This run uses the IHP SG13G2 PDK with a modified .lib file. The gates' delay, capacitance and power values were changed, so the results differ from those of the original IHP SG13G2. The other PDK files (.lef, .gds, wire RC) are unchanged.

File: src/rtl/multicycle_sequencer_if.sv
// multicycle_sequencer_if: memory handshake and datapath control bundle for the sequencer
interface multicycle_sequencer_if;
    logic       start;
    logic       stop;
    logic [2:0] opcode;
    logic       imem_ready;
    logic       dmem_ready;
    logic       imem_req;
    logic       ir_write;
    logic       pc_write;
    logic       register_write;
    logic       memory_to_register;
    logic [2:0] aluop;
    logic       alusrc;
    logic       memread;
    logic       memwrite;
    logic [7:0] instr_count;
    logic       fault;
    logic [2:0] state;
    modport master (
        output start, stop, opcode, imem_ready, dmem_ready,
        input  imem_req, ir_write, pc_write, register_write, memory_to_register,
        input  aluop, alusrc, memread, memwrite, instr_count, fault, state
    );
    modport slave (
        input  start, stop, opcode, imem_ready, dmem_ready,
        output imem_req, ir_write, pc_write, register_write, memory_to_register,
        output aluop, alusrc, memread, memwrite, instr_count, fault, state
    );
endinterface

File: src/rtl/multicycle_sequencer.sv
// multicycle_sequencer: fetch/decode/exec/mem/wb control FSM with retire counter and sticky fault
module multicycle_sequencer #(
    parameter int MEM_TIMEOUT = 15
) (
    input logic                   clk,
    input logic                   rst,
    multicycle_sequencer_if.slave bus
);
    typedef enum logic [2:0] {
        IDLE   = 3'd0,
        FETCH  = 3'd1,
        DECODE = 3'd2,
        EXEC   = 3'd3,
        MEM    = 3'd4,
        WB     = 3'd5,
        FAULT  = 3'd6
    } state_t;
    localparam logic [2:0] OP_ADD = 3'b000;
    localparam logic [2:0] OP_LW  = 3'b110;
    localparam logic [2:0] OP_SW  = 3'b101;
    state_t     state_q, state_d;
    logic [2:0] op_q, op_d;
    logic [7:0] cnt_q, cnt_d, wait_q, wait_d;
    logic       ready, timeout, retire, act, is_lw, is_sw;
    state_t     after_retire;
    assign is_lw        = op_q == OP_LW;
    assign is_sw        = op_q == OP_SW;
    assign ready        = state_q == MEM ? bus.dmem_ready : bus.imem_ready;
    assign timeout      = !ready && wait_q == 8'(MEM_TIMEOUT - 1);
    assign retire       = state_q == WB || (state_q == MEM && bus.dmem_ready && is_sw);
    assign after_retire = bus.stop ? IDLE : FETCH;
    assign cnt_d        = cnt_q + {7'd0, retire};
    // Counter only runs while stalled; any exit from FETCH/MEM leaves it cleared for the next entry
    assign wait_d       = ((state_q == FETCH || state_q == MEM) && !ready) ? wait_q + 8'd1 : 8'd0;
    always_comb begin
        state_d = state_q;
        op_d    = op_q;
        case (state_q)
            IDLE:    state_d = bus.start ? FETCH : IDLE;
            FETCH:   state_d = bus.imem_ready ? DECODE : timeout ? FAULT : FETCH;
            DECODE: begin
                op_d    = bus.opcode;
                state_d = (bus.opcode[2] || bus.opcode == OP_ADD) ? EXEC : FAULT;
            end
            EXEC:    state_d = (is_lw || is_sw) ? MEM : WB;
            MEM:     state_d = bus.dmem_ready ? (is_lw ? WB : after_retire) : timeout ? FAULT : MEM;
            WB:      state_d = after_retire;
            default: state_d = FAULT;
        endcase
    end
    always_ff @(posedge clk or posedge rst) begin
        if (rst) begin
            state_q <= IDLE;
            op_q    <= 3'b000;
            cnt_q   <= 8'd0;
            wait_q  <= 8'd0;
        end else begin
            state_q <= state_d;
            op_q    <= op_d;
            cnt_q   <= cnt_d;
            wait_q  <= wait_d;
        end
    end
    assign act                    = state_q == EXEC || state_q == MEM || state_q == WB;
    assign bus.imem_req           = state_q == FETCH;
    assign bus.ir_write           = state_q == FETCH && bus.imem_ready;
    assign bus.pc_write           = state_q == FETCH && bus.imem_ready;
    assign bus.register_write     = state_q == WB;
    assign bus.memory_to_register = state_q == WB && is_lw;
    assign bus.aluop              = act ? op_q : 3'b000;
    assign bus.alusrc             = act && (op_q == OP_ADD || is_lw || is_sw);
    assign bus.memread            = state_q == MEM && is_lw;
    assign bus.memwrite           = state_q == MEM && is_sw;
    assign bus.instr_count        = cnt_q;
    assign bus.fault              = state_q == FAULT;
    assign bus.state              = state_q;
endmodule

File: src/flat_wrapper.sv
// flat-port wrapper written by rule: the top's interface ports become plain ports
module multicycle_sequencer_flat 
#(
    parameter int MEM_TIMEOUT = 15
)
  (clk, rst, bus_start, bus_stop, bus_opcode, bus_imem_ready, bus_dmem_ready, bus_imem_req, bus_ir_write, bus_pc_write, bus_register_write, bus_memory_to_register, bus_aluop, bus_alusrc, bus_memread, bus_memwrite, bus_instr_count, bus_fault, bus_state);
  multicycle_sequencer_if bus_i ();
  input logic clk;
  input logic rst;
  input wire logic [$bits(bus_i.start)-1:0] bus_start;
  input wire logic [$bits(bus_i.stop)-1:0] bus_stop;
  input wire logic [$bits(bus_i.opcode)-1:0] bus_opcode;
  input wire logic [$bits(bus_i.imem_ready)-1:0] bus_imem_ready;
  input wire logic [$bits(bus_i.dmem_ready)-1:0] bus_dmem_ready;
  output wire logic [$bits(bus_i.imem_req)-1:0] bus_imem_req;
  output wire logic [$bits(bus_i.ir_write)-1:0] bus_ir_write;
  output wire logic [$bits(bus_i.pc_write)-1:0] bus_pc_write;
  output wire logic [$bits(bus_i.register_write)-1:0] bus_register_write;
  output wire logic [$bits(bus_i.memory_to_register)-1:0] bus_memory_to_register;
  output wire logic [$bits(bus_i.aluop)-1:0] bus_aluop;
  output wire logic [$bits(bus_i.alusrc)-1:0] bus_alusrc;
  output wire logic [$bits(bus_i.memread)-1:0] bus_memread;
  output wire logic [$bits(bus_i.memwrite)-1:0] bus_memwrite;
  output wire logic [$bits(bus_i.instr_count)-1:0] bus_instr_count;
  output wire logic [$bits(bus_i.fault)-1:0] bus_fault;
  output wire logic [$bits(bus_i.state)-1:0] bus_state;
  assign bus_i.start = bus_start;
  assign bus_i.stop = bus_stop;
  assign bus_i.opcode = bus_opcode;
  assign bus_i.imem_ready = bus_imem_ready;
  assign bus_i.dmem_ready = bus_dmem_ready;
  assign bus_imem_req = bus_i.imem_req;
  assign bus_ir_write = bus_i.ir_write;
  assign bus_pc_write = bus_i.pc_write;
  assign bus_register_write = bus_i.register_write;
  assign bus_memory_to_register = bus_i.memory_to_register;
  assign bus_aluop = bus_i.aluop;
  assign bus_alusrc = bus_i.alusrc;
  assign bus_memread = bus_i.memread;
  assign bus_memwrite = bus_i.memwrite;
  assign bus_instr_count = bus_i.instr_count;
  assign bus_fault = bus_i.fault;
  assign bus_state = bus_i.state;
  multicycle_sequencer #(.MEM_TIMEOUT(MEM_TIMEOUT)) u_core (.clk(clk), .rst(rst), .bus(bus_i));
endmodule
File: config.mk
export PLATFORM = ihp-sg13g2
export DESIGN_NAME = multicycle_sequencer_flat
export DESIGN_NICKNAME = d
export VERILOG_FILES = /design/src/rtl/multicycle_sequencer_if.sv /design/src/rtl/multicycle_sequencer.sv /design/src/flat_wrapper.sv
export SDC_FILE = /design/constraint.sdc
export NUM_CORES = 1
export LEC_CHECK = 0
export ABC_AREA = 1
export BUFFER_PORTS_ARGS = -buffer_cell sg13g2_buf_1
export CORE_AREA = 20 20 83 86
export CTS_CLUSTER_DIAMETER = 120
export DETAILED_ROUTE_END_ITERATION = 10
export DIE_AREA = 0 0 103 106
export GPL_ROUTABILITY_DRIVEN = 0
export LIB_FILES = /design/modified/sg13g2_stdcell_typ_1p20V_25C.lib
export PLACE_DENSITY = 0.81
export SLEW_MARGIN = 20
export SYNTH_ARGS = -nofsm -noshare
export SYNTH_HDL_FRONTEND = slang
export SYNTH_SLANG_ARGS = --single-unit
File: constraint.sdc
create_clock -name clk -period 1.75 [get_ports clk]
set_input_delay 0.175 -clock clk [delete_from_list [all_inputs] [get_ports clk]]
set_output_delay 0.175 -clock clk [all_outputs]
set_load 0.03 [all_outputs]
File: ihp-sg13g2_excerpts/config.mk
# Some lines of ihp-sg13g2/config.mk
# A value set with ?= is a default, which the design's own settings replace.
export DONT_USE_CELLS += \
sg13g2_lgcp_1 \
sg13g2_sighold \
sg13g2_slgcp_1 \
sg13g2_dfrbp_2
export IO_PLACER_V ?= Metal2
export IO_PLACER_H ?= Metal3
export CORE_MARGIN ?= 17.5
export PLACE_DENSITY ?= 0.65
export MIN_ROUTING_LAYER    ?= Metal2
export MAX_ROUTING_LAYER    ?= Metal5
File: ihp-sg13g2_excerpts/tech.lef
# Some lines of ihp-sg13g2/lef/sg13g2_tech.lef
LAYER Metal2
  TYPE ROUTING ;
  DIRECTION VERTICAL ;
  PITCH 0.48 ;
  WIDTH 0.20 ;
END Metal2
LAYER Metal3
  TYPE ROUTING ;
  DIRECTION HORIZONTAL ;
  PITCH 0.42 ;
  WIDTH 0.20 ;
END Metal3
LAYER Metal4
  TYPE ROUTING ;
  DIRECTION VERTICAL ;
  PITCH 0.48 ;
  WIDTH 0.20 ;
END Metal4
LAYER Metal5
  TYPE ROUTING ;
  DIRECTION HORIZONTAL ;
  PITCH 0.42 ;
  WIDTH 0.20 ;
END Metal5
# Some lines of ihp-sg13g2/lef/sg13g2_stdcell.lef
SITE CoreSite
  CLASS CORE ;
  SIZE 0.48 BY 3.78 ;
END CoreSite
File: ihp-sg13g2_excerpts/setRC.tcl
# Some lines of ihp-sg13g2/setRC.tcl
# kohm/um and pF/um, for estimates until the routed wires are extracted.
set_layer_rc -layer Metal2 -resistance 2.53519E-03 -capacitance 1.69121E-04
set_layer_rc -layer Metal3 -resistance 1.54329E-03 -capacitance 1.82832E-04
set_layer_rc -layer Metal4 -resistance 6.31424E-04 -capacitance 1.66454E-04
set_layer_rc -layer Metal5 -resistance 6.84051E-04 -capacitance 8.57431E-05
set_wire_rc -signal -resistance 2.07259E-03 -capacitance 1.73072E-04
set_wire_rc -clock -resistance 2.48603E-03 -capacitance 1.44812E-04
File: ihp-sg13g2_excerpts/modified/cells.lib
/* modified .lib (not the original values) */
/* Excerpt of the modified library that the flow read. It holds, for a selection of cell families,
   the type with the most total area after synthesis of the first run. Some cells of the worst setup
   path after layout of the first run are included. Some of that path's arcs have their delay table,
   with only the index points near the path's slews and loads. Further tables are examples, with
   their first few index points only. Other cells, attributes and tables are omitted. */
/* /design/modified/sg13g2_stdcell_typ_1p20V_25C.lib (modified) */
library (sg13g2_stdcell_typ_1p20V_25C) {
  delay_model : table_lookup;
  capacitive_load_unit (1,pf);
  leakage_power_unit : "1pW";
  time_unit : "1ns";
  voltage_unit : "1V";
  input_threshold_pct_fall : 50;
  input_threshold_pct_rise : 50;
  nom_voltage : 1.2;
  output_threshold_pct_fall : 50;
  output_threshold_pct_rise : 50;
  slew_lower_threshold_pct_fall : 20;
  slew_lower_threshold_pct_rise : 20;
  slew_upper_threshold_pct_fall : 80;
  slew_upper_threshold_pct_rise : 80;
  power_lut_template (POWER_7x7ds1) {
    variable_1 : input_transition_time;
    variable_2 : total_output_net_capacitance;
  }
  lu_table_template (TIMING_DELAY_7x7ds1) {
    variable_1 : input_net_transition;
    variable_2 : total_output_net_capacitance;
  }
  power_lut_template (passive_POWER_7x1ds1) {
    variable_1 : input_transition_time;
  }
  cell (sg13g2_a21oi_1) {
    area : 9.072;
    cell_leakage_power : 129.359;
    pin (Y) {
      direction : "output";
      function : "!((A1*A2)+B1)";
      timing () {
        related_pin : "A1";
        timing_sense : negative_unate;
        timing_type : combinational;
        cell_rise (TIMING_DELAY_7x7ds1) {
          index_1 ("0.0186, 0.0966, 0.174");
          index_2 ("0.001, 0.0234, 0.039");
          values ( \
            "0.0576995, 0.219805, 0.330545", \
            "0.0893568, 0.259729, 0.370991", \
            "0.106686, 0.293296, 0.405974" \
          );
        }
      }
    }
    pin (A1) {
      direction : "input";
      capacitance : 0.00295364;
    }
    pin (A2) {
      direction : "input";
      capacitance : 0.0029885;
    }
    pin (B1) {
      direction : "input";
      capacitance : 0.00282072;
    }
  }
  cell (sg13g2_and2_1) {
    area : 9.072;
    cell_leakage_power : 137.61;
    pin (X) {
      direction : "output";
      function : "(A*B)";
    }
    pin (A) {
      direction : "input";
      capacitance : 0.00172894;
    }
    pin (B) {
      direction : "input";
      capacitance : 0.00172456;
    }
  }
  cell (sg13g2_and3_1) {
    area : 12.7008;
    pin (X) {
      direction : "output";
      function : "(A*B*C)";
      timing () {
        related_pin : "A";
        timing_sense : positive_unate;
        timing_type : combinational;
        cell_rise (TIMING_DELAY_7x7ds1) {
          index_1 ("0.0966, 0.174, 0.3294");
          index_2 ("0.001, 0.0234");
          values ( \
            "0.094926, 0.154298", \
            "0.112982, 0.173552", \
            "0.139194, 0.20157" \
          );
        }
      }
    }
    pin (A) {
      direction : "input";
      capacitance : 0.00172429;
    }
    pin (B) {
      direction : "input";
      capacitance : 0.0017098;
    }
    pin (C) {
      direction : "input";
      capacitance : 0.00171529;
    }
  }
  cell (sg13g2_buf_8) {
    area : 23.5872;
    cell_leakage_power : 658.056;
    pin (X) {
      direction : "output";
      function : "A";
      timing () {
        related_pin : "A";
        timing_sense : positive_unate;
        timing_type : combinational;
        cell_rise (TIMING_DELAY_7x7ds1) {
          index_1 ("0.0186, 0.0966");
          index_2 ("0.001, 0.1872");
          values ( \
            "0.0458137, 0.105543", \
            "0.0768164, 0.13751" \
          );
        }
      }
    }
    pin (A) {
      direction : "input";
      capacitance : 0.00642433;
    }
  }
  cell (sg13g2_dfrbpq_1) {
    area : 48.9888;
    cell_leakage_power : 382.887;
    pin (Q) {
      direction : "output";
      function : "IQ";
      timing () {
        related_pin : "CLK";
        timing_sense : non_unate;
        timing_type : rising_edge;
        cell_fall (TIMING_DELAY_7x7ds1) {
          index_1 ("0.0186, 0.0966");
          index_2 ("0.001, 0.0234, 0.039");
          values ( \
            "0.137314, 0.186115, 0.216921", \
            "0.170786, 0.219699, 0.250627" \
          );
        }
      }
    }
    pin (CLK) {
      direction : "input";
      capacitance : 0.00216035;
      internal_power () {
        rise_power (passive_POWER_7x1ds1) {
          index_1 ("0.0186, 0.0966, 0.174");
          values ( \
            "0.0104945, 0.0101275, 0.0101526" \
          );
        }
      }
    }
    pin (D) {
      direction : "input";
      capacitance : 0.0011073;
    }
    pin (RESET_B) {
      direction : "input";
      capacitance : 0.00396759;
    }
    ff (IQ,IQN) {
      clear : "RESET_B'";
      clocked_on : "CLK";
      next_state : "D";
    }
  }
  cell (sg13g2_inv_1) {
    area : 5.4432;
    cell_leakage_power : 51.6626;
    pin (Y) {
      direction : "output";
      function : "!(A)";
      timing () {
        related_pin : "A";
        timing_sense : negative_unate;
        timing_type : combinational;
        cell_rise (TIMING_DELAY_7x7ds1) {
          index_1 ("0.0186, 0.0966");
          index_2 ("0.001, 0.0234, 0.039");
          values ( \
            "0.0238551, 0.0984804, 0.148639", \
            "0.0462067, 0.14776, 0.199917" \
          );
        }
      }
      internal_power () {
        related_pin : "A";
        rise_power (POWER_7x7ds1) {
          index_1 ("0.0186, 0.0966");
          index_2 ("0.001, 0.0234");
          values ( \
            "0.00183723, 0.00236256", \
            "0.00183668, 0.00207013" \
          );
        }
      }
    }
    pin (A) {
      direction : "input";
      capacitance : 0.00263805;
    }
  }
  cell (sg13g2_nand2_1) {
    area : 7.2576;
    cell_leakage_power : 47.9349;
    pin (Y) {
      direction : "output";
      function : "!(A*B)";
    }
    pin (A) {
      direction : "input";
      capacitance : 0.00204901;
    }
    pin (B) {
      direction : "input";
      capacitance : 0.00211447;
    }
  }
  cell (sg13g2_nand2_2) {
    area : 10.8864;
    pin (Y) {
      direction : "output";
      function : "!(A*B)";
      timing () {
        related_pin : "A";
        timing_sense : negative_unate;
        timing_type : combinational;
        cell_fall (TIMING_DELAY_7x7ds1) {
          index_1 ("0.0186, 0.0966");
          index_2 ("0.001, 0.0468, 0.078");
          values ( \
            "0.038585, 0.178597, 0.271029", \
            "0.0676432, 0.23614, 0.329695" \
          );
        }
      }
    }
    pin (A) {
      direction : "input";
      capacitance : 0.00397005;
    }
    pin (B) {
      direction : "input";
      capacitance : 0.00405632;
    }
  }
  cell (sg13g2_nand3_1) {
    area : 9.072;
    pin (Y) {
      direction : "output";
      function : "!(A*B*C)";
      timing () {
        related_pin : "A";
        timing_sense : negative_unate;
        timing_type : combinational;
        cell_fall (TIMING_DELAY_7x7ds1) {
          index_1 ("0.0186, 0.0966, 0.174");
          index_2 ("0.001, 0.0234");
          values ( \
            "0.0610621, 0.250538", \
            "0.0964946, 0.301743", \
            "0.11903, 0.350737" \
          );
        }
      }
    }
    pin (A) {
      direction : "input";
      capacitance : 0.00204464;
    }
    pin (B) {
      direction : "input";
      capacitance : 0.00213674;
    }
    pin (C) {
      direction : "input";
      capacitance : 0.00211521;
    }
  }
  cell (sg13g2_nor2_1) {
    area : 7.2576;
    cell_leakage_power : 50.5833;
    pin (Y) {
      direction : "output";
      function : "!(A+B)";
      internal_power () {
        related_pin : "B";
        rise_power (POWER_7x7ds1) {
          index_1 ("0.0186, 0.0966, 0.174");
          index_2 ("0.001, 0.0234, 0.039");
          values ( \
            "0.00197527, 0.00234472, 0.00234694", \
            "0.0019015, 0.00212074, 0.00215215", \
            "0.00203776, 0.00210118, 0.00211801" \
          );
        }
      }
    }
    pin (A) {
      direction : "input";
      capacitance : 0.00301027;
    }
    pin (B) {
      direction : "input";
      capacitance : 0.00288987;
    }
  }
  cell (sg13g2_nor3_2) {
    area : 16.3296;
    pin (Y) {
      direction : "output";
      function : "!(A+B+C)";
      timing () {
        related_pin : "C";
        timing_sense : negative_unate;
        timing_type : combinational;
        cell_rise (TIMING_DELAY_7x7ds1) {
          index_1 ("0.0186, 0.0966, 0.174, 0.3294");
          index_2 ("0.001, 0.0468");
          values ( \
            "0.0476868, 0.261132", \
            "0.0716132, 0.291324", \
            "0.0863048, 0.322851", \
            "0.10649, 0.383992" \
          );
        }
      }
    }
    pin (A) {
      direction : "input";
      capacitance : 0.00570209;
    }
    pin (B) {
      direction : "input";
      capacitance : 0.00569428;
    }
    pin (C) {
      direction : "input";
      capacitance : 0.00551613;
    }
  }
  cell (sg13g2_o21ai_1) {
    area : 9.072;
    cell_leakage_power : 91.1808;
    pin (Y) {
      direction : "output";
      function : "!((A1+A2)*B1)";
      timing () {
        related_pin : "A2";
        timing_sense : negative_unate;
        timing_type : combinational;
        cell_fall (TIMING_DELAY_7x7ds1) {
          index_1 ("0.0186, 0.0966");
          index_2 ("0.001, 0.0234");
          values ( \
            "0.0346037, 0.117632", \
            "0.0550577, 0.148492" \
          );
        }
      }
    }
    pin (A1) {
      direction : "input";
      capacitance : 0.00279839;
    }
    pin (A2) {
      direction : "input";
      capacitance : 0.0027727;
    }
    pin (B1) {
      direction : "input";
      capacitance : 0.00266399;
    }
  }
  cell (sg13g2_xnor2_1) {
    area : 14.5152;
    cell_leakage_power : 163.604;
    pin (Y) {
      direction : "output";
      function : "!(A^B)";
      timing () {
        related_pin : "A";
        timing_sense : non_unate;
        timing_type : combinational;
        cell_rise (TIMING_DELAY_7x7ds1) {
          index_1 ("0.0186, 0.0966, 0.174");
          index_2 ("0.001, 0.0234, 0.039");
          values ( \
            "0.0772425, 0.264709, 0.392413", \
            "0.116352, 0.310388, 0.438608", \
            "0.140647, 0.349841, 0.479169" \
          );
        }
      }
    }
    pin (A) {
      direction : "input";
      capacitance : 0.0047223;
    }
    pin (B) {
      direction : "input";
      capacitance : 0.00427418;
    }
  }
}
Results with the modified .lib:
Word-level counts from Yosys, hierarchy flattened

Cells that the tools add are included.

ROM bits: 0
Bits in latches: 0
Memories kept: 0
Input bits: 9
Output and inout bits: 23
Memory bits (writable): 0
Register bits after elaboration: 22

Shifts and indexed selects: 0
Add/sub/neg operators: 2
Magnitude comparators: 0
Muxes and demuxes: 13
Reductions and logical operators: 21
Equal/unequal tests: 9
Bitwise operators: 0
Multipliers: 0
Divide/modulo/power cells: 0

Operator list:

| cell                | count |
|---|---|
| $mux 3              | 6 |
| $pmux 3 s6          | 1 |
| $eq 3x3->1 const B  | 5 |
| $logic_and 1x1->1   | 9 |
| $logic_not 3->1     | 3 |
| $add 8x1->8         | 1 |
| $add 8x1->8 const B | 1 |
| $eq 8x4->1 const B  | 1 |
| $logic_or 1x1->1    | 8 |
| $mux 8              | 1 |
| $eq 3x2->1 const B  | 2 |
| $mux 1              | 4 |
| $eq 3x1->1 const B  | 1 |
| $mux 2              | 1 |
| $logic_not 1->1     | 1 |

Depth between registers and ports, before layout

Gate-level depths: netlist of the first run.

Word-level depth: 7
Mapped depth: 9
Mapped depth without buffers: 9

Worst setup path before layout of the first run

OpenSTA, ideal clock, no wires.

Kind: register -> register
Start: register u_core.state_q[0] (netlist: u_core.bus.state[0])
End: register u_core.cnt_q[7] (netlist: u_core.bus.instr_count[7])
Stages on the path, launching flop included: 9
Library setup time: 0.111 ns
Arrival: 1.241 ns
Path slack: 0.399 ns
Period minus slack after synthesis: 1.351 ns
Cell sequence: dfrbpq_1 -> inv_1 -> nor3_2 -> o21ai_1 -> nor3_2 -> and3_1 -> nand2_2 -> o21ai_1 -> nand2_1

Elaborated cells on any way between the ends: 6
Classes of those cells: 1 x add/sub; 2 x eq/ne; 3 x reduce/logical

RTL lines:

| item                         | line                       | text |
|---|---|---|
| start: declaration           | multicycle_sequencer.sv:21 | `state_t state_q, state_d;` |
| start signal: assignment     | multicycle_sequencer.sv:58 | `state_q <= state_d;` |
| $eq 3x3->1                   | -                          |  |
| named net bus_register_write | flat_wrapper.sv:18         | `output wire logic [$bits(bus_i.register_write)-1:0] bus_register_write;` |
| $logic_or 1x1->1             | multicycle_sequencer.sv:30 | `assign retire = state_q == WB \|\| (state_q == MEM && bus.dmem_ready && is_sw);` |
| $add 8x1->8                  | multicycle_sequencer.sv:32 | `assign cnt_d = cnt_q + {7'd0, retire};` |
| named net u_core.cnt_d[7]    | multicycle_sequencer.sv:23 | `logic [7:0] cnt_q, cnt_d, wait_q, wait_d;` |
| end signal: assignment       | multicycle_sequencer.sv:60 | `cnt_q <= cnt_d;` |
| end: declaration             | multicycle_sequencer.sv:23 |  |

The timed path passes the listed nets, and every way through them passes these cells.
A chain may end at the register's enable or synchronous reset.

Worst setup path in the final report of the first run

Start: register u_core.state_q[0] (netlist: u_core.bus.state[0])
End: register u_core.cnt_q[7] (netlist: u_core.bus.instr_count[7])

Word-level cells in the longest chain between the ends: 5
Elaborated cells on any way between the ends: 6
Classes of those cells: 1 x add/sub; 2 x eq/ne; 3 x reduce/logical

RTL lines:

| item                            | line |
|---|---|
| $eq 3x3->1                      | multicycle_sequencer.sv:30 |
| $logic_and 1x1->1 (2 in series) | multicycle_sequencer.sv:30 |
| $logic_or 1x1->1 *              | multicycle_sequencer.sv:30 |
| $add 8x1->8 *                   | multicycle_sequencer.sv:32 |
| named net u_core.cnt_d[7]       | multicycle_sequencer.sv:23 |

The timed path passes the listed nets; every way through them passes the cells marked *.

The excerpt's cells in the synthesized netlist of the first run

Cells by type:

| cell                          | count | total area (µm²) |
|---|---|---|
| dfrbpq_1                      | 22    | 1077.8 |
| nor2_1                        | 20    | 145.2 |
| inv_1                         | 21    | 114.3 |
| o21ai_1                       | 9     | 81.6 |
| nand2_1                       | 11    | 79.8 |
| nand3_1                       | 7     | 63.5 |
| and2_1                        | 6     | 54.4 |
| nor3_2                        | 3     | 49.0 |
| a21oi_1                       | 5     | 45.4 |
| xnor2_1                       | 2     | 29.0 |
| buf_8                         | 1     | 23.6 |
| and3_1                        | 1     | 12.7 |
| nand2_2                       | 1     | 10.9 |
| types not in the excerpt (10) | 30    | 290.3 |
| total                         | 139   | 2077.5 |

Cell delays on the worst setup path of the routed design of the first run

With extracted wires. A load is pins plus wire; the timer also models wire resistance, so a delay can differ from the table's value at that load.

Kind: register -> register
Launch clock arrival: 0.1425 ns

Arc by arc:

| cell     | pins     | edge in and out | wire delay to the input (ns) | input slew (ns) | output load (pF) | cell delay (ns) | output arrival (ns) |
|---|---|---|---|---|---|---|---|
| dfrbpq_1 | CLK -> Q | rise -> fall    | 0.0000                       | 0.0420          | 0.0221           | 0.1932          | 0.3357 |
| nor2_2   | A -> Y   | fall -> rise    | 0.0003                       | 0.0671          | 0.0100           | 0.0850          | 0.4209 |
| nand3_1  | A -> Y   | rise -> fall    | 0.0001                       | 0.0662          | 0.0133           | 0.1924          | 0.6134 |
| nor2b_2  | A -> Y   | fall -> rise    | 0.0002                       | 0.1877          | 0.0091           | 0.0973          | 0.7108 |
| o21ai_1  | A2 -> Y  | rise -> fall    | 0.0001                       | 0.0816          | 0.0195           | 0.1265          | 0.8374 |
| nor3_2   | C -> Y   | fall -> rise    | 0.0002                       | 0.1261          | 0.0186           | 0.1640          | 1.0015 |
| and3_1   | A -> X   | rise -> rise    | 0.0002                       | 0.1614          | 0.0122           | 0.1402          | 1.1420 |
| nand2_2  | A -> Y   | rise -> fall    | 0.0001                       | 0.0530          | 0.0039           | 0.0610          | 1.2031 |
| o21ai_1  | A2 -> Y  | fall -> rise    | 0.0000                       | 0.0424          | 0.0033           | 0.0737          | 1.2768 |
| nand2_1  | B -> Y   | rise -> fall    | 0.0000                       | 0.0627          | 0.0034           | 0.0832          | 1.3600 |

Arrival: 1.3600 ns
Data required time: 1.7948 ns
Path slack: 0.4348 ns

Results with the modified .lib:
==> flow_metrics.tcl, run 1 <==
set metrics [dict create \
    initial_core_util 0.5505 \
    synthesis.nets 148 \
    rsz0062_at_grt "no" \
    clock_latency_ns 0.15 \
    crit_path_cell_trace "nor2_2 > nand3_1 > nor2b_2 > o21ai_1 > nor3_2 > and3_1 > nand2_2 > o21ai_1 > nand2_1" \
    period_share 0.7515 \
    die_area_sq_um 10920 \
    vias_per_cell 5.709 \
    grt_overflow 0 \
    cts_resized 0 \
    max-vdd-ir-drop_mv 4.522 \
    avgSynthCellArea_sq_um 14.95 \
    tightestPinTransition_ns 0.3003 \
    synth-seq-cells 22 \
    final-setup-viol-count 0 \
    crit_path_frequent_cell "o21ai_1" \
    syn_to_final_growth_pct 13.80 \
    cts_buffers 5 \
    row_count 16 \
    vias 1022 \
    tap_cells 0 \
    powerDensity_nw_per_um2 689.4 \
    yosysMostFrequentCell "dfrbpq_1" \
    min_to "u_core.op_q[2]" \
    clockBufferDepth 2 \
    r2r_slack_ns 0.43 \
    arrival_ns 1.36 \
    reg2reg_depth 9 \
    routedWlPerCell_um 21.04 \
    track_usage 0.05375 \
    grt_first_pass_wirelength_um 6415 \
    fill_cells 204 \
    period_needed_ns 1.315 \
    hp-start "bus_opcode[2]" \
    clock_skew_ns 0.005721 \
    crit_type "register to register" \
    synth_comb_area_leader "simple AND/OR/NAND/NOR gates" \
    tns_ns 0 \
    cts_setup_buffers 0 \
    synth_top_area_share 0.5188 \
    synth_commonest_cells "22 x dfrbpq_1, 21 x inv_1, 20 x nor2_1, 16 x nor3_1, 11 x nand2_1" \
    cts_sinks 22 \
    hold_slack_ns 0.1907 \
    cap_violations 0 \
    root_buffer "buf_2" \
    yosys-top-cells-area "dfrbpq_1 52%, nor2_1 7.0%, nor3_1 7.0%, inv_1 5.5%, o21ai_1 3.9%" \
    die_w_um 103 \
    cp_slowest_cell "dfrbpq_1" \
    synthMuxAreaShare 0 \
    yosysUniqueCellTypes 23 \
    reg2reg_from "u_core.bus.state[0]" \
    pin_count 32 \
    routed_wl_um 3767 \
    finalHoldViolCount 0 \
    grt_pass1_vias 1052 \
    synth_compound_area_frac 0.06114 \
    synth_xor_area_frac 0.02096 \
    yosysSeqAreaShare 0.5188 \
    nets 188 \
    drt_iter0_markers 62 \
    multiInputGateArea_sq_um 854.6 \
    synth-simple-area-share 0.3293 \
    cpPeakStageDelay_ns 0.19 \
    ant_nets 0 \
    drive_above_1_share 0.07263 \
    grt_max_degree 9 \
    diodes 0 \
    clk_pin_slew_worst_paths_ns 0.05 \
    ys_warn_count 1 \
    syn_area_sq_um 2077 \
    cp_max_fo 5 \
    cp-end-kind "register" \
    drv_fanout 0 \
    finish.utilization 0.6264 \
    seqCellArea_sq_um 1078 \
    hold_depth 3 \
    port_buffers 31 \
    worst_setup_path_start_kind "register" \
    coreArea_sq_um 3774 \
    yosys.area.top_type "dfrbpq_1" \
    die_h_um 106 \
    synthFlopType "dfrbpq_1" \
    outcome "finished, final reports clean" \
    firstDrtPassIters 4 \
    cts_tree "done" \
    r2r-end "u_core.bus.instr_count[7]" \
    critPathRequiredTime_ns 1.79 \
    drv_slew 0 \
    slew_headroom 0.8802 \
    crit_start "u_core.bus.state[0]" \
    hpwl_um 3112 \
    cts_max_level 2 \
    synthCells 139 \
    hold_class "input port to register" \
    antenna_found_initial 0 \
    drc_errors 0 \
    cts-hold-fix-buffers 0 \
    fmax_mhz 760.3 \
    p_leak_uw 0.08344 \
]
[power by group]
part           switching [uW]  internal (uW)  total (uW)
sequential               60.5            808         869
combinational             349            190         539
clock                    91.4            131         222
[flip-flops by register name (all words and copies together), names as in the netlist]
name	cells
u_core.bus.state	3
u_core.bus.instr_count	8
u_core.op_q	3
u_core.wait_q	8
[routing by layer]
| metal | wire (um) | global-route usage | part of all wire | vias up |
|---|---|---|---|---|
| Metal2 | 1859 | 0.1343 | 0.49 | 458 |
| Metal5 | 0 | 0 | 0 | - |
| Metal4 | 91 | 0 | 0.024 | 0 |
| Metal3 | 1816 | 0.08756 | 0.48 | 22 |
| Metal1 | - | - | - | 542 |
[worst max-delay path by stage]
| stage | slack (ns) | depth (start not counted) | to |
|---|---|---|---|
| 2_1_floorplan | 0.40 | 8 | u_core.bus.instr_count[7] |
| 3_3_place_gp | 0.53 | 9 | u_core.bus.instr_count[7] |
| 3_5_place_dp | 0.45 | 9 | u_core.bus.instr_count[7] |
| 4_1_cts | 0.46 | 9 | u_core.bus.instr_count[7] |
| 5_1_grt | 0.32 | 8 | u_core.bus.instr_count[7] |
| 6_report | 0.43 | 9 | u_core.bus.instr_count[7] |
[placed cells by master, fill, tap and decap left out, types with 3 or more instances in the layout]
master    Yosys  final
nor3_2        3      3
nor2b_1       5      5
inv_1        21     21
buf_1         1     35
and2_1        6      6
o21ai_1       9      9
dfrbpq_1     22     22
nor3_1       16     16
buf_2         0      7
a21oi_1       5      5
nand3_1       7      7
nor2_1       20     20
nand2_1      11     11
[through the flow]
stage                     instances  instance area, sq um  setup WS [ns]  total power, uW
after floorplan                 139                  2077         0.3986             1261
after CTS                       179                  2364         0.4552             1642
after global placement          172                  2301         0.5304             1402
final                           179                  2364         0.4348             1630
after detailed placement        172                  2301         0.4497             1423
after global routing            179                  2364         0.3153             1732
[cell type report]
type / instances / area share
inverters: 21 / 0.04835
flip-flops and latches: 22 / 0.4559
repair buffers: 35 / 0.1074
multi-input cells: 94 / 0.3615
clock buffers: 7 / 0.02686
[cells by family (layout without fill, tap and decap cells)]
| kind of cell | Yosys count | count (layout) |
|---|---|---|
| xor+xnor | 3 | 3 |
| simple gates | 77 | 77 |
| buf+inv | 23 | 63 |
| flops | 22 | 22 |
| compound gates | 14 | 14 |
[worst max-delay path: cells and delay by family, from the launching register on]
kind	cells	cell delay (ns)
compound gates	2	0.20
simple gates	7	0.81
flops	1	0.19
(Power assumes the default switching activity.)
==> inputs of run 2 (changes only) <==
--- a/config.mk
+++ b/config.mk
@@ -7,10 +7,10 @@
 export LEC_CHECK = 0
 export ABC_AREA = 1
 export BUFFER_PORTS_ARGS = -buffer_cell sg13g2_buf_1
-export CORE_AREA = 20 20 83 86
+export CORE_MARGIN = 20
+export CORE_UTILIZATION = 53
 export CTS_CLUSTER_DIAMETER = 120
 export DETAILED_ROUTE_END_ITERATION = 10
-export DIE_AREA = 0 0 103 106
 export GPL_ROUTABILITY_DRIVEN = 0
 export LIB_FILES = /design/modified/sg13g2_stdcell_typ_1p20V_25C.lib
 export PLACE_DENSITY = 0.81
==> constraint.sdc (replaced) <==
create_clock -name clk -period 1.36 [get_ports clk]
set_input_delay 0.136 -clock clk [delete_from_list [all_inputs] [get_ports clk]]
set_output_delay 0.136 -clock clk [all_outputs]
set_load 0.03 [all_outputs]
Results with the modified .lib:
==> flow_metrics.tcl, run 2 (synthesized netlist as in run 1, its figures left out) <==
set metrics [dict create \
    clockBufferDepth 2 \
    antenna_found_initial 0 \
    fmax_mhz 807.3 \
    clk_pin_slew_worst_paths_ns 0.04 \
    pin_count 32 \
    die_h_um 102.6 \
    powerDensity_nw_per_um2 879.5 \
    hpwl_um 3211 \
    arrival_ns 1.27 \
    ant_nets 0 \
    die_area_sq_um 10530 \
    grt_overflow 0 \
    port_buffers 31 \
    tightestPinTransition_ns 0.3121 \
    drive_above_1_share 0.07650 \
    coreArea_sq_um 3538 \
    final-setup-viol-count 0 \
    period_share 0.9108 \
    cp-end-kind "register" \
    cp_max_fo 4 \
    post-place-ws_ns 0.09974 \
    crit_buf_inv 1 \
    cts_tree "done" \
    setup_slack_ns 0.1214 \
    drc_errors 0 \
    cts_max_level 2 \
    clock_skew_ns 0.003140 \
    cts_buffers 5 \
    cts-hold-fix-buffers 0 \
    die_w_um 102.6 \
    root_buffer "buf_2" \
    crit_type "register to register" \
    fill_cells 196 \
    final_cell_mix "39 x buf_1, 22 x dfrbpq_1, 20 x inv_1, 20 x nor2_1, 16 x nor3_1" \
    path_delay_family "simple AND/OR/NAND/NOR gates" \
    diodes 0 \
    syn_to_final_growth_pct 15.28 \
    drt_iter0_markers 68 \
    hold_class "input port to register" \
    row_count 15 \
    nets 192 \
    max-vdd-ir-drop_mv 4.193 \
    final_common_cell "buf_1" \
    p_leak_uw 0.06614 \
    slew_headroom 0.8755 \
    outcome "finished, final reports clean" \
    cap_violations 0 \
    vias 1040 \
    firstDrtPassIters 4 \
    grt_pass1_vias 1017 \
    vias_per_cell 5.683 \
    grt_max_degree 9 \
    drv_fanout 0 \
    tns_ns 0 \
    grt_first_pass_wirelength_um 6184 \
    critPathRequiredTime_ns 1.39 \
    cpPeakStageDelay_ns 0.17 \
    tap_cells 0 \
    period_needed_ns 1.239 \
    cts_sinks 22 \
    cp_slowest_cell "dfrbpq_1" \
    drv_slew 0 \
    initial_core_util 0.5872 \
    routed_wl_um 3841 \
    crit_path_cell_trace "inv_1 > nor3_2 > nor2b_2 > o21ai_1 > nor3_2 > and3_1 > nand2_2 > o21ai_1 > nand2_1" \
    worst_setup_path_start_kind "register" \
    finalHoldViolCount 0 \
    track_usage 0.05350 \
    clock_latency_ns 0.14 \
    routedWlPerCell_um 20.99 \
]
[run 2: cell types whose count changed in the layout (fill, tap and decap cells not counted)]
cell   change
inv_2      +1
buf_1      +4
inv_1      -1
[run 2: cell type report]
class	count	area [sq um]	share of cell area
multi-input combinational	94	854.6	0.3568
sequential	22	1078	0.4500
timing repair buffer	39	283.0	0.1182
clock buffer	7	63.50	0.02652
inverter	21	116.1	0.04848
[run 2: per-stage QoR]
| step | hold slack [ns] | cell area (sq um) | cells | util | total power [uW] |
|---|---|---|---|---|---|
| 5_1_grt | 0.1339 | 2395 | 183 | 0.6769 | 2218 |
| 6_report | 0.1531 | 2395 | 183 | 0.6769 | 2106 |
| 3_5_place_dp | 0.2509 | 2315 | 174 | 0.6544 | 1839 |
| 4_1_cts | 0.1427 | 2379 | 181 | 0.6723 | 2117 |
| 3_3_place_gp | 0.2454 | 2315 | 174 | 0.6544 | 1816 |
| 2_1_floorplan | 0.2276 | 2077 | 139 | - | 1623 |
[run 2: repair_timing]
action,4_1_cts,5_1_grt
endpoints found under the setup margin,0,1
setup buffers,0,2
gates resized for setup,0,1
hold endpoints to repair,0,0
[run 2: worst paths after layout]
| path | startpoint | end | slack (ns) | depth (start not counted) |
|---|---|---|---|---|
| max | u_core.op_q[0] | u_core.bus.instr_count[7] | 0.12 | 9 |
| min | bus_opcode[1] | u_core.op_q[1] | 0.15 | 3 |
| max reg2reg | u_core.op_q[0] | u_core.bus.instr_count[7] | 0.12 | 9 |
| min reg2reg | u_core.wait_q[0] | u_core.wait_q[0] | 0.26 | 1 |
| max in group asynchronous | rst | u_core.wait_q[1] | 0.89 | 3 |
| min in group asynchronous | rst | u_core.wait_q[5] | 0.26 | 2 |
[run 2: power breakdown]
| part | switching (uW) | internal [uW] |
|---|---|---|
| Combinational | 457 | 254 |
| Sequential | 78.6 | 1040 |
| Clock | 108 | 168 |
[run 2: per-layer routing]
layer	track usage	share of wire	wire, um
Metal5	0	0	0
Metal3	0.08682	0.46	1774
Metal4	0.003658	0.048	183
Metal2	0.1294	0.49	1882
[run 2: worst register-to-register path: stages (launching register included)]
cell and delay [ns]:
dfrbpq_1 0.17, inv_1 0.08, nor3_2 0.14, nor2b_2 0.15, o21ai_1 0.12, nor3_2 0.14, and3_1 0.13, nand2_2 0.06
o21ai_1 0.07, nand2_1 0.08
==> inputs of run 3 (changes only) <==
--- a/config.mk
+++ b/config.mk
@@ -14,6 +14,7 @@
 export GPL_ROUTABILITY_DRIVEN = 0
 export LIB_FILES = /design/modified/sg13g2_stdcell_typ_1p20V_25C.lib
 export PLACE_DENSITY = 0.81
+export SETUP_SLACK_MARGIN = 0.15
 export SLEW_MARGIN = 20
 export SYNTH_ARGS = -nofsm -noshare
 export SYNTH_HDL_FRONTEND = slang
Results with the modified .lib:
==> flow_metrics.tcl, run 3 (synthesized netlist as in run 1, its figures left out) <==
set metrics [dict create \
    tightestPinTransition_ns 0.2856 \
    routed_wl_um 4096 \
    fmax_mhz 860.4 \
    worst_setup_path_start_kind "register" \
    drc_errors 0 \
    final_cell_mix "44 x buf_1, 20 x nor2_1, 19 x dfrbpq_1, 18 x inv_1, 15 x nor3_1" \
    grt_max_degree 9 \
    cts_max_level 2 \
    port_buffers 31 \
    fill_cells 177 \
    drv_slew 0 \
    reg2reg_from "u_core.op_q[0]" \
    cts-hold-fix-buffers 0 \
    hp-start "bus_opcode[0]" \
    clock_skew_ns 0.004827 \
    die_area_sq_um 10530 \
    cts_tree "done" \
    powerDensity_nw_per_um2 888.1 \
    cp_max_fo 5 \
    nets 196 \
    routedWlPerCell_um 21.79 \
    vias_per_cell 5.745 \
    critPathRequiredTime_ns 1.22 \
    hpwl_um 3282 \
    post-place-ws_ns 0.1052 \
    arrival_ns 1.03 \
    final_common_cell "buf_1" \
    hold_class "input port to register" \
    drive_above_1_share 0.1117 \
    reg2reg_depth 9 \
    setup_slack_ns 0.1978 \
    max-vdd-ir-drop_mv 14.13 \
    initial_core_util 0.5872 \
    root_buffer "buf_2" \
    drt_iter0_markers 59 \
    die_h_um 102.6 \
    tns_ns 0 \
    outcome "finished, final reports clean" \
    hold_slack_ns 0.1538 \
    track_usage 0.05565 \
    slew_headroom 0.8861 \
    tap_cells 0 \
    cp-end-kind "output port" \
    antenna_found_initial 0 \
    vias 1080 \
    firstDrtPassIters 4 \
    clk_pin_slew_worst_paths_ns 0.05 \
    r2r_slack_ns 0.20 \
    crit_type "register to output port" \
    final_cell_area_sq_um 2462 \
    final-setup-viol-count 0 \
    row_count 15 \
    grt_overflow 0 \
    cts_sinks 22 \
    seqCellArea_sq_um 1083 \
    drv_fanout 0 \
    clock_latency_ns 0.15 \
    route.metal3.wl_um 1494 \
    use_metal4 0 \
    grt_first_pass_wirelength_um 6444 \
    grt-busiest-layer "Metal2" \
    route.metal4.wl_um 165 \
    period_share 0.8546 \
    period_needed_ns 1.162 \
    multiInputGateArea_sq_um 865.5 \
    finalHoldViolCount 0 \
    hold_depth 3 \
    ant_nets 0 \
    syn_to_final_growth_pct 18.52 \
    placed_area_sq_um 2324 \
    cts_buffers 5 \
    rsz0062_at_grt "yes" \
    pin_count 32 \
    p_leak_uw 0.06519 \
    cap_violations 0 \
    wirelength_metal2_um 2436 \
    die_w_um 102.6 \
    clockBufferDepth 2 \
    metal3_usage 0.07457 \
    min_to "u_core.op_q[0]" \
    grt_pass1_vias 1013 \
    metal2_usage 0.1596 \
    coreArea_sq_um 3538 \
    diodes 0 \
    total_power_uw 2187 \
    r2r-end "u_core.bus.instr_count[7]" \
]
-- run 3: repair_timing --
item | CTS | global route
endpoints found under the setup margin | 4 | 9
setup buffers | 2 | 5
pin swaps | 2 | 4
resized for setup | 1 | 4
-- run 3: worst max-delay path by stage --
stage | startpoint | to | slack (ns) | depth (start not counted)
finish | u_core.bus.state[0] | bus_alusrc | 0.20 | 5
global route | u_core.bus.state[0] | u_core.bus.instr_count[7] | 0.1 | 10
CTS | u_core.op_q[0] | u_core.bus.instr_count[7] | 0.14 | 9
detailed placement | u_core.bus.state[1] | u_core.bus.instr_count[7] | 0.11 | 9
global placement | u_core.bus.state[1] | u_core.bus.instr_count[7] | 0.18 | 9
floorplan | u_core.bus.state[2] | u_core.bus.instr_count[7] | 0.08 | 9
-- run 3: through the flow --
stage | utilization | instances
6_report | 0.6959 | 188
5_1_grt | 0.6959 | 188
4_1_cts | 0.6831 | 183
3_5_place_dp | 0.6569 | 173
3_3_place_gp | 0.6569 | 173
2_1_floorplan | - | 139
-- run 3: final cells by class --
| cell class | count | area share |
|---|---|---|
| sequential | 22 | 0.4399 |
| multi-input combinational | 94 | 0.3515 |
| timing repair buffer | 43 | 0.1268 |
| inverter | 21 | 0.05306 |
| clock buffer | 8 | 0.02874 |
-- run 3: power breakdown --
group / total [uW] / internal, uW / switching, uW
clock network: 296 / 182 / 114
registers: 1150 / 1050 / 98.6
logic: 745 / 272 / 473
total: 2190 / 1500 / 686
-- run 3: metal layers --
metal	part of all wire	vias to the layer above
Metal1	-	563
Metal2	0.59	482
Metal3	0.36	35
Metal4	0.040	0
Metal5	0	-
-- run 3: critical path: stages (launching register included) --
cell      delay, ns
dfrbpq_2       0.19
inv_1          0.10
nor3_2         0.17
a21oi_1        0.15
a21oi_1        0.13
buf_1          0.14
